$ cat src/rtl/sub32_serial_pkg.sv
// Shared definitions for the byte-serial subtractor: defaults, index width and FSM encoding.
package sub32_serial_pkg;

   localparam int WIDTH_DEF  = 32;
   localparam int SLICE_DEF  = 8;
   localparam int NSLICE_DEF = WIDTH_DEF / SLICE_DEF;
   localparam int IDX_W_DEF  = $clog2(NSLICE_DEF);

   typedef enum logic [1:0] {
      ST_IDLE = 2'd0,
      ST_BUSY = 2'd1,
      ST_DONE = 2'd2
   } state_e;

endpackage

$ cat src/rtl/cla_sub8.sv
// Combinational carry-lookahead slice; the caller supplies the already inverted subtrahend.
module cla_sub8
   import sub32_serial_pkg::*;
#(
   parameter int W = SLICE_DEF
) (
   input  logic [W-1:0] a_i,
   input  logic [W-1:0] b_i,
   input  logic         cin_i,
   output logic [W-1:0] s_o,
   output logic         cout_o
);

   logic [W-1:0] g;
   logic [W-1:0] p;
   logic [W:0]   c;
   logic         acc;
   logic         prod;

   assign g = a_i & b_i;
   assign p = a_i | b_i;

   // Each carry is a flat sum of products: g[j] gated by the propagates above it.
   always_comb begin
      c    = '0;
      acc  = 1'b0;
      prod = 1'b1;
      c[0] = cin_i;
      for (int i = 0; i < W; i++) begin
         acc  = 1'b0;
         prod = 1'b1;
         for (int j = i; j >= 0; j--) begin
            acc  = acc | (g[j] & prod);
            prod = prod & p[j];
         end
         c[i+1] = acc | (prod & cin_i);
      end
   end

   assign s_o    = a_i ^ b_i ^ c[W-1:0];
   assign cout_o = c[W];

endmodule

$ cat src/rtl/sub32_serial.sv
// Byte-serial a - b with RISC-V compare flags; one lookahead slice per cycle, valid/ready on both sides.
module sub32_serial
   import sub32_serial_pkg::*;
#(
   parameter int WIDTH = WIDTH_DEF,
   parameter int SLICE = SLICE_DEF
) (
   input  logic             clk,
   input  logic             rstn,
   input  logic             in_valid,
   output logic             in_ready,
   input  logic [WIDTH-1:0] a,
   input  logic [WIDTH-1:0] b,
   output logic             out_valid,
   input  logic             out_ready,
   output logic [WIDTH-1:0] diff,
   output logic             borrow,
   output logic             zero,
   output logic             ovf,
   output logic             lt_s,
   output state_e           dbg_state
);

   localparam int NSLICE = WIDTH / SLICE;
   localparam int IDX_W  = (NSLICE > 1) ? $clog2(NSLICE) : 1;

   // Handshake: a transfer happens on an edge where valid and ready are both high;
   // in_ready is high only in IDLE, out_valid only in DONE, and DONE holds until out_ready.
   state_e             state_q, state_d;
   logic [WIDTH-1:0]   a_q, a_d;
   logic [WIDTH-1:0]   nb_q, nb_d;
   logic [WIDTH-1:0]   diff_q, diff_d;
   logic               carry_q, carry_d;
   logic [IDX_W-1:0]   idx_q, idx_d;
   logic               borrow_q, borrow_d;
   logic               zero_q, zero_d;
   logic               ovf_q, ovf_d;
   logic               lt_s_q, lt_s_d;

   logic [SLICE-1:0]   slice_s;
   logic               slice_co;

   cla_sub8 #(.W(SLICE)) u_slice (
      .a_i    (a_q[int'(idx_q)*SLICE +: SLICE]),
      .b_i    (nb_q[int'(idx_q)*SLICE +: SLICE]),
      .cin_i  (carry_q),
      .s_o    (slice_s),
      .cout_o (slice_co)
   );

   always_ff @(posedge clk or negedge rstn) begin
      if (!rstn) begin
         state_q  <= ST_IDLE;
         a_q      <= '0;
         nb_q     <= '0;
         diff_q   <= '0;
         carry_q  <= 1'b0;
         idx_q    <= '0;
         borrow_q <= 1'b0;
         zero_q   <= 1'b0;
         ovf_q    <= 1'b0;
         lt_s_q   <= 1'b0;
      end else begin
         state_q  <= state_d;
         a_q      <= a_d;
         nb_q     <= nb_d;
         diff_q   <= diff_d;
         carry_q  <= carry_d;
         idx_q    <= idx_d;
         borrow_q <= borrow_d;
         zero_q   <= zero_d;
         ovf_q    <= ovf_d;
         lt_s_q   <= lt_s_d;
      end
   end

   always_comb begin
      state_d  = state_q;
      a_d      = a_q;
      nb_d     = nb_q;
      diff_d   = diff_q;
      carry_d  = carry_q;
      idx_d    = idx_q;
      borrow_d = borrow_q;
      zero_d   = zero_q;
      ovf_d    = ovf_q;
      lt_s_d   = lt_s_q;
      unique case (state_q)
         ST_IDLE: begin
            if (in_valid) begin
               a_d     = a;
               nb_d    = ~b;
               carry_d = 1'b1;
               idx_d   = '0;
               state_d = ST_BUSY;
            end
         end
         ST_BUSY: begin
            diff_d[int'(idx_q)*SLICE +: SLICE] = slice_s;
            carry_d = slice_co;
            idx_d   = idx_q + 1'b1;
            // Flags use diff_d so the slice written on this edge is included.
            if (idx_q == IDX_W'(NSLICE - 1)) begin
               state_d  = ST_DONE;
               borrow_d = ~slice_co;
               zero_d   = (diff_d == '0);
               ovf_d    = (a_q[WIDTH-1] == nb_q[WIDTH-1]) && (diff_d[WIDTH-1] != a_q[WIDTH-1]);
               lt_s_d   = diff_d[WIDTH-1] ^ ovf_d;
            end
         end
         ST_DONE: begin
            if (out_ready) state_d = ST_IDLE;
         end
         default: state_d = ST_IDLE;
      endcase
   end

   assign in_ready  = (state_q == ST_IDLE);
   assign out_valid = (state_q == ST_DONE);
   assign diff      = diff_q;
   assign borrow    = borrow_q;
   assign zero      = zero_q;
   assign ovf       = ovf_q;
   assign lt_s      = lt_s_q;
   assign dbg_state = state_q;

endmodule

$ cat config.mk
export PLATFORM = asap7
export DESIGN_NAME = sub32_serial
export DESIGN_NICKNAME = d
export VERILOG_FILES = /design/src/rtl/sub32_serial_pkg.sv /design/src/rtl/cla_sub8.sv /design/src/rtl/sub32_serial.sv
export SDC_FILE = /design/constraint.sdc
export NUM_CORES = 1
export LEC_CHECK = 0
export ABC_AREA = 1
export BUFFER_PORTS_ARGS = -buffer_cell BUFx2_ASAP7_75t_R
export CAP_MARGIN = 20
export CORE_MARGIN = 1.2
export CORE_UTILIZATION = 45
export CORNER = TC
export DETAILED_ROUTE_END_ITERATION = 16
export PLACE_DENSITY = 0.7
export SLEW_MARGIN = 10
export SYNTH_ARGS = -nofsm -noshare
export SYNTH_HDL_FRONTEND = slang
export SYNTH_HIERARCHICAL = 1
export SYNTH_MINIMUM_KEEP_SIZE = 0
export SYNTH_SLANG_ARGS = --single-unit
$ cat constraint.sdc
# times in ps, capacitances in fF
create_clock -name clk -period 550 [get_ports clk]
set_input_delay 27.5 -clock clk [delete_from_list [all_inputs] [get_ports clk]]
set_output_delay 27.5 -clock clk [all_outputs]
set_load 5 [all_outputs]
==> results of run 1 <==
-- logic make-up after synthesis --
group	after synthesis	synth area share, %
flip-flops	105	44.1
XOR/XNOR	4	0.712
AO/OA/AOI/OAI	203	24.4
other	1	0.0485
AND/OR/NAND/NOR	186	19.4
buffers and inverters	156	10.2
adder cells (fa/ha/maj)	5	1.05
-- metal layers --
layer  GRT usage [%]  up-vias
M1                 -     2669
M2              19.7     3769
M3              18.9      402
M4              2.17       61
M5              2.46        0
M6                 0        0
M7                 0        -
-- sequential cells by signal, indices dropped and copies added (netlist names) --
register / flops
a_q: 32
lt_s: 1
nb_q: 32
ovf: 1
borrow: 1
diff: 32
dbg_state: 2
zero: 1
idx_q: 2
carry_q: 1
-- repair_timing --
item / 4_1_cts / 5_1_grt
pin swaps: 0 / 4
hold endpoints to repair: 114 / 0
resized for setup: 0 / 4
setup buffers: 2 / 5
hold buffers: 133 / 0
endpoints found under the setup margin: 1 / 1
-- worst reg2reg max path, delay by kind of cell, from the launching register on --
family | cells | stage delay (ps)
flip-flops | 1 | 62
AND/OR/NAND/NOR | 6 | 115
adder cells (fa/ha/maj) | 2 | 109
AO/OA/AOI/OAI | 6 | 139
buffers and inverters | 3 | 89
-- final timing paths --
check | from | to | slack (ps) | depth (start not counted)
max | idx_q[0]$_DFFE_PN0P_ | zero$_DFFE_PN0P_ | 19 | 17
min | rstn | diff[9]$_DFFE_PN0P_ | 5 | 3
max reg2reg | idx_q[0]$_DFFE_PN0P_ | zero$_DFFE_PN0P_ | 19 | 17
min reg2reg | ovf$_DFFE_PN0P_ | ovf$_DFFE_PN0P_ | 58 | 1
max in group asynchronous | rstn | a_q[4]$_DFFE_PN0P_ | 444 | 4
min in group clk | b[0] | nb_q[0]$_DFFE_PN0P_ | 6 | 5
-- cell usage in the layout, fill, tap and decap left out, types with 5 or more instances in the layout --
master / Yosys / layout
AND2x2: 8 / 8
AND3x1: 7 / 7
AO21x1: 85 / 85
AO221x1: 14 / 13
AOI21x1: 9 / 9
AOI22x1: 5 / 5
BUFx2: 19 / 239
BUFx3: 7 / 16
BUFx4: 0 / 9
BUFx6f: 3 / 6
DFFASRHQNx1: 105 / 105
INVx1: 111 / 111
NAND2x1: 41 / 41
NAND3x1: 6 / 6
NOR2x1: 110 / 110
OA21x2: 25 / 25
OAI21x1: 44 / 44
OAI22x1: 16 / 16
TIEHIx1: 1 / 105
-- final cells by class --
cell class | count | area [µm²] | area share, %
inverters | 119 | 5.45 | 4.70
well taps | 102 | 2.97 | 2.56
multi-input cells | 398 | 41.1 | 35.4
clock buffers | 13 | 1.74 | 1.50
flip-flops and latches | 105 | 39.8 | 34.3
tie cells | 105 | 4.59 | 3.96
repair buffers | 262 | 19.9 | 17.1
clock inverters | 3 | 0.510 | 0.440
-- metrics by stage --
stage / setup WS (ps) / instance area (µm²) / utilization (%) / TNS [ps]
after floorplan: 3.54 / 94.7 / - / 0
after global placement: -8.16 / 103 / 53.2 / -8.16
after detailed placement: -21.8 / 103 / 53.2 / -21.8
after CTS: 9.20 / 115 / 59.5 / 0
after global routing: 4.15 / 116 / 59.8 / 0
final: 18.7 / 116 / 59.8 / 0
==> results.toml, run 1 <==
[run_status]
status = "completed"

[drt]
wl_m4_um = 164
vias = 6901
m2_length_um = 745
drtIter0Drc = 225
routed_via_density = 6.23
top_layer_used = "M5"
drc = 0
wirelength_mm = 2.03
dr.pass1.iters = 4
wl_per_cell_um = 1.83
ant_nets = 0
dr_wl_m3_mm = 1.06

[clock_network]
clockBufferDepth = 2
cts_buffers = 9
cts_tree = "done"
clock_latency_ps = 69
htreeDepth = 3
clk_pin_slew_ps = 31
cts.sinks = 105
cts-root-buf = "BUFx4"

[sta]
final_hold_viol_count = 0
finalCriticalPeriod_ps = 531
slew_viol_final = 0
period_share_pct = 96.6
max_freq_mhz = 1880
slew_headroom_pct = 36.0
whs_ps = 5.05
tightest_slew_ps = 205
final-setup-viol-count = 0
rsz0062_at_grt = "false"
fin_skew_ps = 6.64

[worst_setup_path]
crit_fanout = 24
worstSetupStartpointType = "flop"
path_delay_family = "compound AO/OA/AOI/OAI gates"
path_class = "flop to flop"
cp_common_cell = "NOR2x1"
arrival_ps = 581
crit_slowest_cell = "FAx1"
slowest_delay_ps = 68
path_buf_inv = 3
required_ps = 600
cp_cell_sequence = "BUFx8, NAND2x2, OAI22x1, AO221x2, INVx4, OA21x2, OAI21x1, FAx1, FAx1, BUFx3, NOR2x1, AOI21x1, NOR2x1, NAND2x1, NOR2x1, NAND2x1, OAI21x1"
critPathCaptureType = "flop"

[floorplanning]
num_io_pins = 108
design.die.area_um2 = 274
chipWidth_um = 16.6
start_util_pct = 46.5
die_y_um = 16.6
num_rows = 51
core_um2 = 194

[synthesis]
synth_top_area_share_pct = 44.1
synthCells = 660
ys_warn_count = 33
yosysMostFrequentCell = "INVx1"
syn_area_um2 = 90.2
ys_seq_area_share_pct = 44.1
synth.top_cells.by_count = "111 x INVx1, 110 x NOR2x1, 105 x DFFASRHQNx1"
synthDistinctLibCells = 35
async_reset_ff_share_pct = 100
synth-seq-cells = 105
ys_dominant_reg_cell = "DFFASRHQNx1"
synth_top_cell_by_area = "DFFASRHQNx1"
synth_area_per_cell_um2 = 0.137
synthTopCellsByArea = "DFFASRHQNx1 44%, NOR2x1 11%, AO21x1 8.2%"

[final_layout]
area_growth_pct = 28.7
finalNonFillerCells = 1107
final_nets = 1072
antenna_cells = 0
nFillCells = 1039
drive_above_1_share_pct = 33.7

[placement]
io_buffers = 107
gp_congestion = 0.558
hpwlAfterDp_mm = 1.44
dp.cells = 951

[run]
max_cap_violations = 0

[global_route]
grt_pass1_wl_mm = 3.22
grt.overflow.total = 0
grt_max_degree = 57
grt_use_total_pct = 8.93
grt_pass1_vias = 6367

[hold_path]
hold_class = "primary input to async pin"
Power of run 1 is left out: the tool's default activity adds up to more than one toggle a clock period on the data nets, which glitch-free logic cannot reach.
==> run 2, diff against run 1 <==
CELL_PAD_IN_SITES_DETAIL_PLACEMENT = 1   (was not set)
CELL_PAD_IN_SITES_GLOBAL_PLACEMENT = 2   (was not set)
CORE_UTILIZATION = 41   (was 45)
CTS_CLUSTER_SIZE = 10   (was not set)
PLACE_DENSITY = 0.87   (was 0.7)
clock period = 630 ps   (was 550 ps; I/O delays follow)
==> run 2 against run 1 <==
Against the previous run: the run now ends with max-slew violations unresolved; fmax decreased by 7.3%; highest routed layer unchanged; via count decreased by 0.58%; utilization decreased by 6.5 points; critical path depth decreased by 1; first-iteration DRC count unchanged; clock skew about the same; global-route usage increased by 0.38 points; cell count decreased by 0.54%; design area decreased by 1.3%; sequential share of layout area increased by 0.44 points; count of clock-buffer cells in the layout decreased by 3; flip-flop and latch count unchanged; largest cell class unchanged.
==> results.toml, run 2 (synthesis gave the netlist of run 1 again) <==
[run_status]
status = "complete, but fails checks"
violations = "max-slew violations"

[sta]
rsz0062_at_grt = "false"
fin_skew_ps = 6.63
tightest_slew_ps = 347
max_freq_mhz = 1740
final_hold_viol_count = 0
slew_viol_final = 44
period_share_pct = 91.0
fin_tns_setup_ps = 0
whs_ps = 8.71
slew_headroom_pct = -8.56
finalCriticalPeriod_ps = 573
final-setup-viol-count = 0

[drt]
routed_via_density = 6.23
wl_per_cell_um = 2.02
ant_nets = 0
drc = 0
top_layer_used = "M5"
m2_length_um = 784
dr_wl_m3_mm = 1.22
wirelength_mm = 2.22
dr.pass1.iters = 4
wl_m4_um = 153
drtIter0Drc = 225
vias = 6861

[worst_setup_path]
worst_r2r_path_depth = 16
crit_fanout = 22
path_class = "flop to flop"
critPathCaptureType = "flop"
reg2reg_from = "idx_q[0]$_DFFE_PN0P_"
worstSetupStartpointType = "flop"
required_ps = 699
arrival_ps = 642
crit_start = "idx_q[0]$_DFFE_PN0P_"

[clock_network]
cts_tree = "done"
htreeDepth = 3
cts_buffers = 9
clk_pin_slew_ps = 34
cts_setup_buffers = 0
cts.sinks = 105
clock_latency_ps = 69
cts-root-buf = "BUFx4"
holdBufCountCts = 131
cts_resized = 0
clockBufferDepth = 2

[hold_path]
hold_class = "primary input to async pin"

[placement]
io_buffers = 107
gp_congestion = 0.535
hpwlAfterDp_mm = 1.56

[global_route]
grt_max_degree = 131
grt_pass1_wl_mm = 3.58
grt_pass1_vias = 6958
grt.overflow.total = 0
grt_use_total_pct = 9.31

[final_layout]
antenna_cells = 0
layout_common_cells = "237 x BUFx2, 111 x INVx1, 110 x NOR2x1"
drive_above_1_share_pct = 32.8
layout_commonest_cell = "BUFx2"
area_growth_pct = 27.1
final_nets = 1060

[floorplanning]
start_util_pct = 41.9
design.die.area_um2 = 297
num_io_pins = 108
num_rows = 54
core_um2 = 215
die_y_um = 17.2
chipWidth_um = 17.2

[run]
max_cap_violations = 0
-- run 2: cell count changes in the layout (fill, tap and decap cells not counted), sizes merged --
cell and change:
BUF -15, INV +3
-- run 2: layout make-up --
class                   instances  area (µm²)
tie cells                     105        4.59
well taps                     108        3.15
clock inverters                 6       0.919
repair buffers                250        18.5
multi-input cells             398        41.1
flip-flops and latches        105        39.8
fillers                      1579         100
clock buffers                  10        1.12
inverters                     119        5.42
-- run 2: metrics by stage --
stage | instances | cell area (µm²) | worst slack [ps] | utilization (%)
2_1_floorplan | 764 | 94.7 | 83.5 | -
3_3_place_gp | 954 | 103 | 70.1 | 47.9
3_5_place_dp | 954 | 103 | 58.6 | 47.9
4_1_cts | 1101 | 115 | 56.5 | 53.3
5_1_grt | 1101 | 115 | 34.2 | 53.3
6_report | 1101 | 115 | 56.8 | 53.3
-- run 2: routing by layer --
layer	track usage, %	vias up
M4	1.98	65
M7	0	-
M3	20.8	345
M2	19.6	3805
M5	2.52	0
M6	0	0
M1	-	2646
-- run 2: final timing paths --
kind                                   endpoint  slack [ps]
max                            zero$_DFFE_PN0P_          57
min                         diff[1]$_DFFE_PN0P_           9
max reg2reg                    zero$_DFFE_PN0P_          57
min reg2reg                     ovf$_DFFE_PN0P_          58
max in group asynchronous  nb_q[18]$_DFFE_PN0P_         468
min in group clk           idx_q[1]$_DFFE_PN0P_          10
-- run 2: critical path, cell delays in order, from the launching register on --
cell,delay (ps)
DFFASRHQNx1,109
NAND2x2,90
OAI22x1,25
AO221x1,52
INVx4,15
OA21x2,24
OAI21x1,21
FAx1,36
FAx1,29
XOR2x2,49
INVx1,20
OAI21x1,21
NOR2x1,18
NAND2x1,17
NOR2x1,13
NAND2x1,16
OAI21x1,11
Power of run 2 is left out for the same reason.
==> run 3, diff against run 2 <==
PLACE_DENSITY = not set   (was 0.87)
PLACE_DENSITY_LB_ADDON = 0.1   (was not set)
==> run 3 against run 2 <==
Against the previous run: the flow now finishes without violations; critical endpoint unchanged; design area is 0.42% higher; worst setup slack improved by 5.1 ps; largest cell class unchanged; critical path depth grew 1; hold slack worse by 0.73 ps.
==> results.toml, run 3 (synthesis gave the netlist of run 1 again) <==
[run_status]
status = "completed"

[clock_network]
holdBufCountCts = 131
cts_setup_buffers = 0
cts-root-buf = "BUFx4"
cts_buffers = 9
cts.sinks = 105
clockBufferDepth = 2
cts_tree = "done"
htreeDepth = 3
clk_pin_slew_ps = 34
cts_resized = 0
clock_latency_ps = 70

[drt]
ant_nets = 0
drc = 0
dr.pass1.iters = 4
wl_per_cell_um = 2.04
wl_m4_um = 130
m2_length_um = 853
drtIter0Drc = 164
dr_wl_m3_mm = 1.20
wirelength_mm = 2.25
vias = 6900
routed_via_density = 6.26

[global_route]
grt_pass1_vias = 6877
grt_max_degree = 131
grt_pass1_wl_mm = 3.58
grt_use_total_pct = 9.30
grt.overflow.total = 0

[floorplanning]
core_um2 = 215
chipWidth_um = 17.2
num_rows = 54
die_y_um = 17.2
design.die.area_um2 = 297
num_io_pins = 108
start_util_pct = 41.9

[sta]
final-setup-viol-count = 0
tightest_slew_ps = 273
fin_skew_ps = 6.34
finalCriticalPeriod_ps = 568
final_hold_viol_count = 0
max_freq_mhz = 1760
slew_headroom_pct = 14.6
period_share_pct = 90.2
slew_viol_final = 0
rsz0062_at_grt = "false"
fin_tns_setup_ps = 0

[final_layout]
area_growth_pct = 27.6
multi_input_area_um2 = 41.1
antenna_cells = 0
fin_area_um2 = 115
final_nets = 1061
regArea_um2 = 39.8
layout_commonest_cell = "BUFx2"
nFillCells = 1618
layout_common_cells = "238 x BUFx2, 111 x INVx1, 110 x NOR2x1"
drive_above_1_share_pct = 32.9

[hold_path]
hold_class = "primary input to flop"

[worst_setup_path]
crit_slowest_cell = "DFFASRHQNx1"
critPathCaptureType = "flop"
path_delay_family = "simple AND/OR/NAND/NOR gates"
slowest_delay_ps = 99
path_class = "flop to flop"
crit_fanout = 17
arrival_ps = 619
r2r_slack_ps = 62
cp_cell_sequence = "BUFx3, NAND2x2, OA22x2, NAND2x1, INVx3, OA21x2, OAI21x1, FAx1, FAx1, BUFx3, INVx1, OAI21x1, NOR2x1, NAND2x1, NOR2x1, NAND2x1, OAI21x1"
path_buf_inv = 4
required_ps = 681
worstSetupStartpointType = "flop"

[placement]
hpwlAfterDp_mm = 1.57
io_buffers = 107
placed_area_um2 = 103
gp_congestion = 0.560

[run]
max_cap_violations = 0
-- run 3: cell types whose count changed in the layout (fill, tap and decap cells not counted), sizes merged --
cell	previous run	this run
BUF	260	261
CKINVDC	1	3
INV	124	122
-- run 3: stage by stage --
step	utilization [%]	hold slack, ps	std cells	setup WS [ps]
detailed placement	47.9	56.4	954	68.7
floorplan	-	10.3	764	83.5
CTS	53.5	3.68	1101	63.7
finish	53.5	7.98	1102	61.9
global placement	47.9	56.1	954	80.9
global route	53.5	4.99	1102	37.4
-- run 3: worst paths after layout --
check,from,endpoint,cells after the start
worst max-delay path,idx_q[1]$_DFFE_PN0P_,zero$_DFFE_PN0P_,17
worst min-delay path,in_valid,idx_q[1]$_DFFE_PN0P_,4
worst max register to register,idx_q[1]$_DFFE_PN0P_,zero$_DFFE_PN0P_,17
worst min register to register,ovf$_DFFE_PN0P_,ovf$_DFFE_PN0P_,1
max in group asynchronous,rstn,a_q[15]$_DFFE_PN0P_,4
min in group asynchronous,rstn,diff[22]$_DFFE_PN0P_,3
-- run 3: layout make-up --
cell class,count,share of cell area (%)
Clock buffer,10,0.976
Clock inverter,6,1.10
Inverter,119,4.71
Multi-Input combinational cell,398,35.7
Sequential cell,105,34.6
Tap cell,108,2.74
Tie cell,105,3.99
Timing Repair Buffer,251,16.2
-- run 3: tightest hold or removal path: cells and delay by family --
| kind | cells | cell delay [ps] |
|---|---|---|
| buf+inv | 2 | 24 |
| compound gates | 2 | 40 |
-- run 3: metal layers --
metal / part of all wire, % / GRT usage (%) / up-vias
M7: 0 / 0 / -
M6: 0 / 0 / 0
M5: 2.8 / 2.02 / 0
M4: 5.8 / 2.48 / 65
M3: 53 / 20.8 / 302
M2: 38 / 19.6 / 3886
M1: - / - / 2647
Power of run 3 is left out for the same reason.
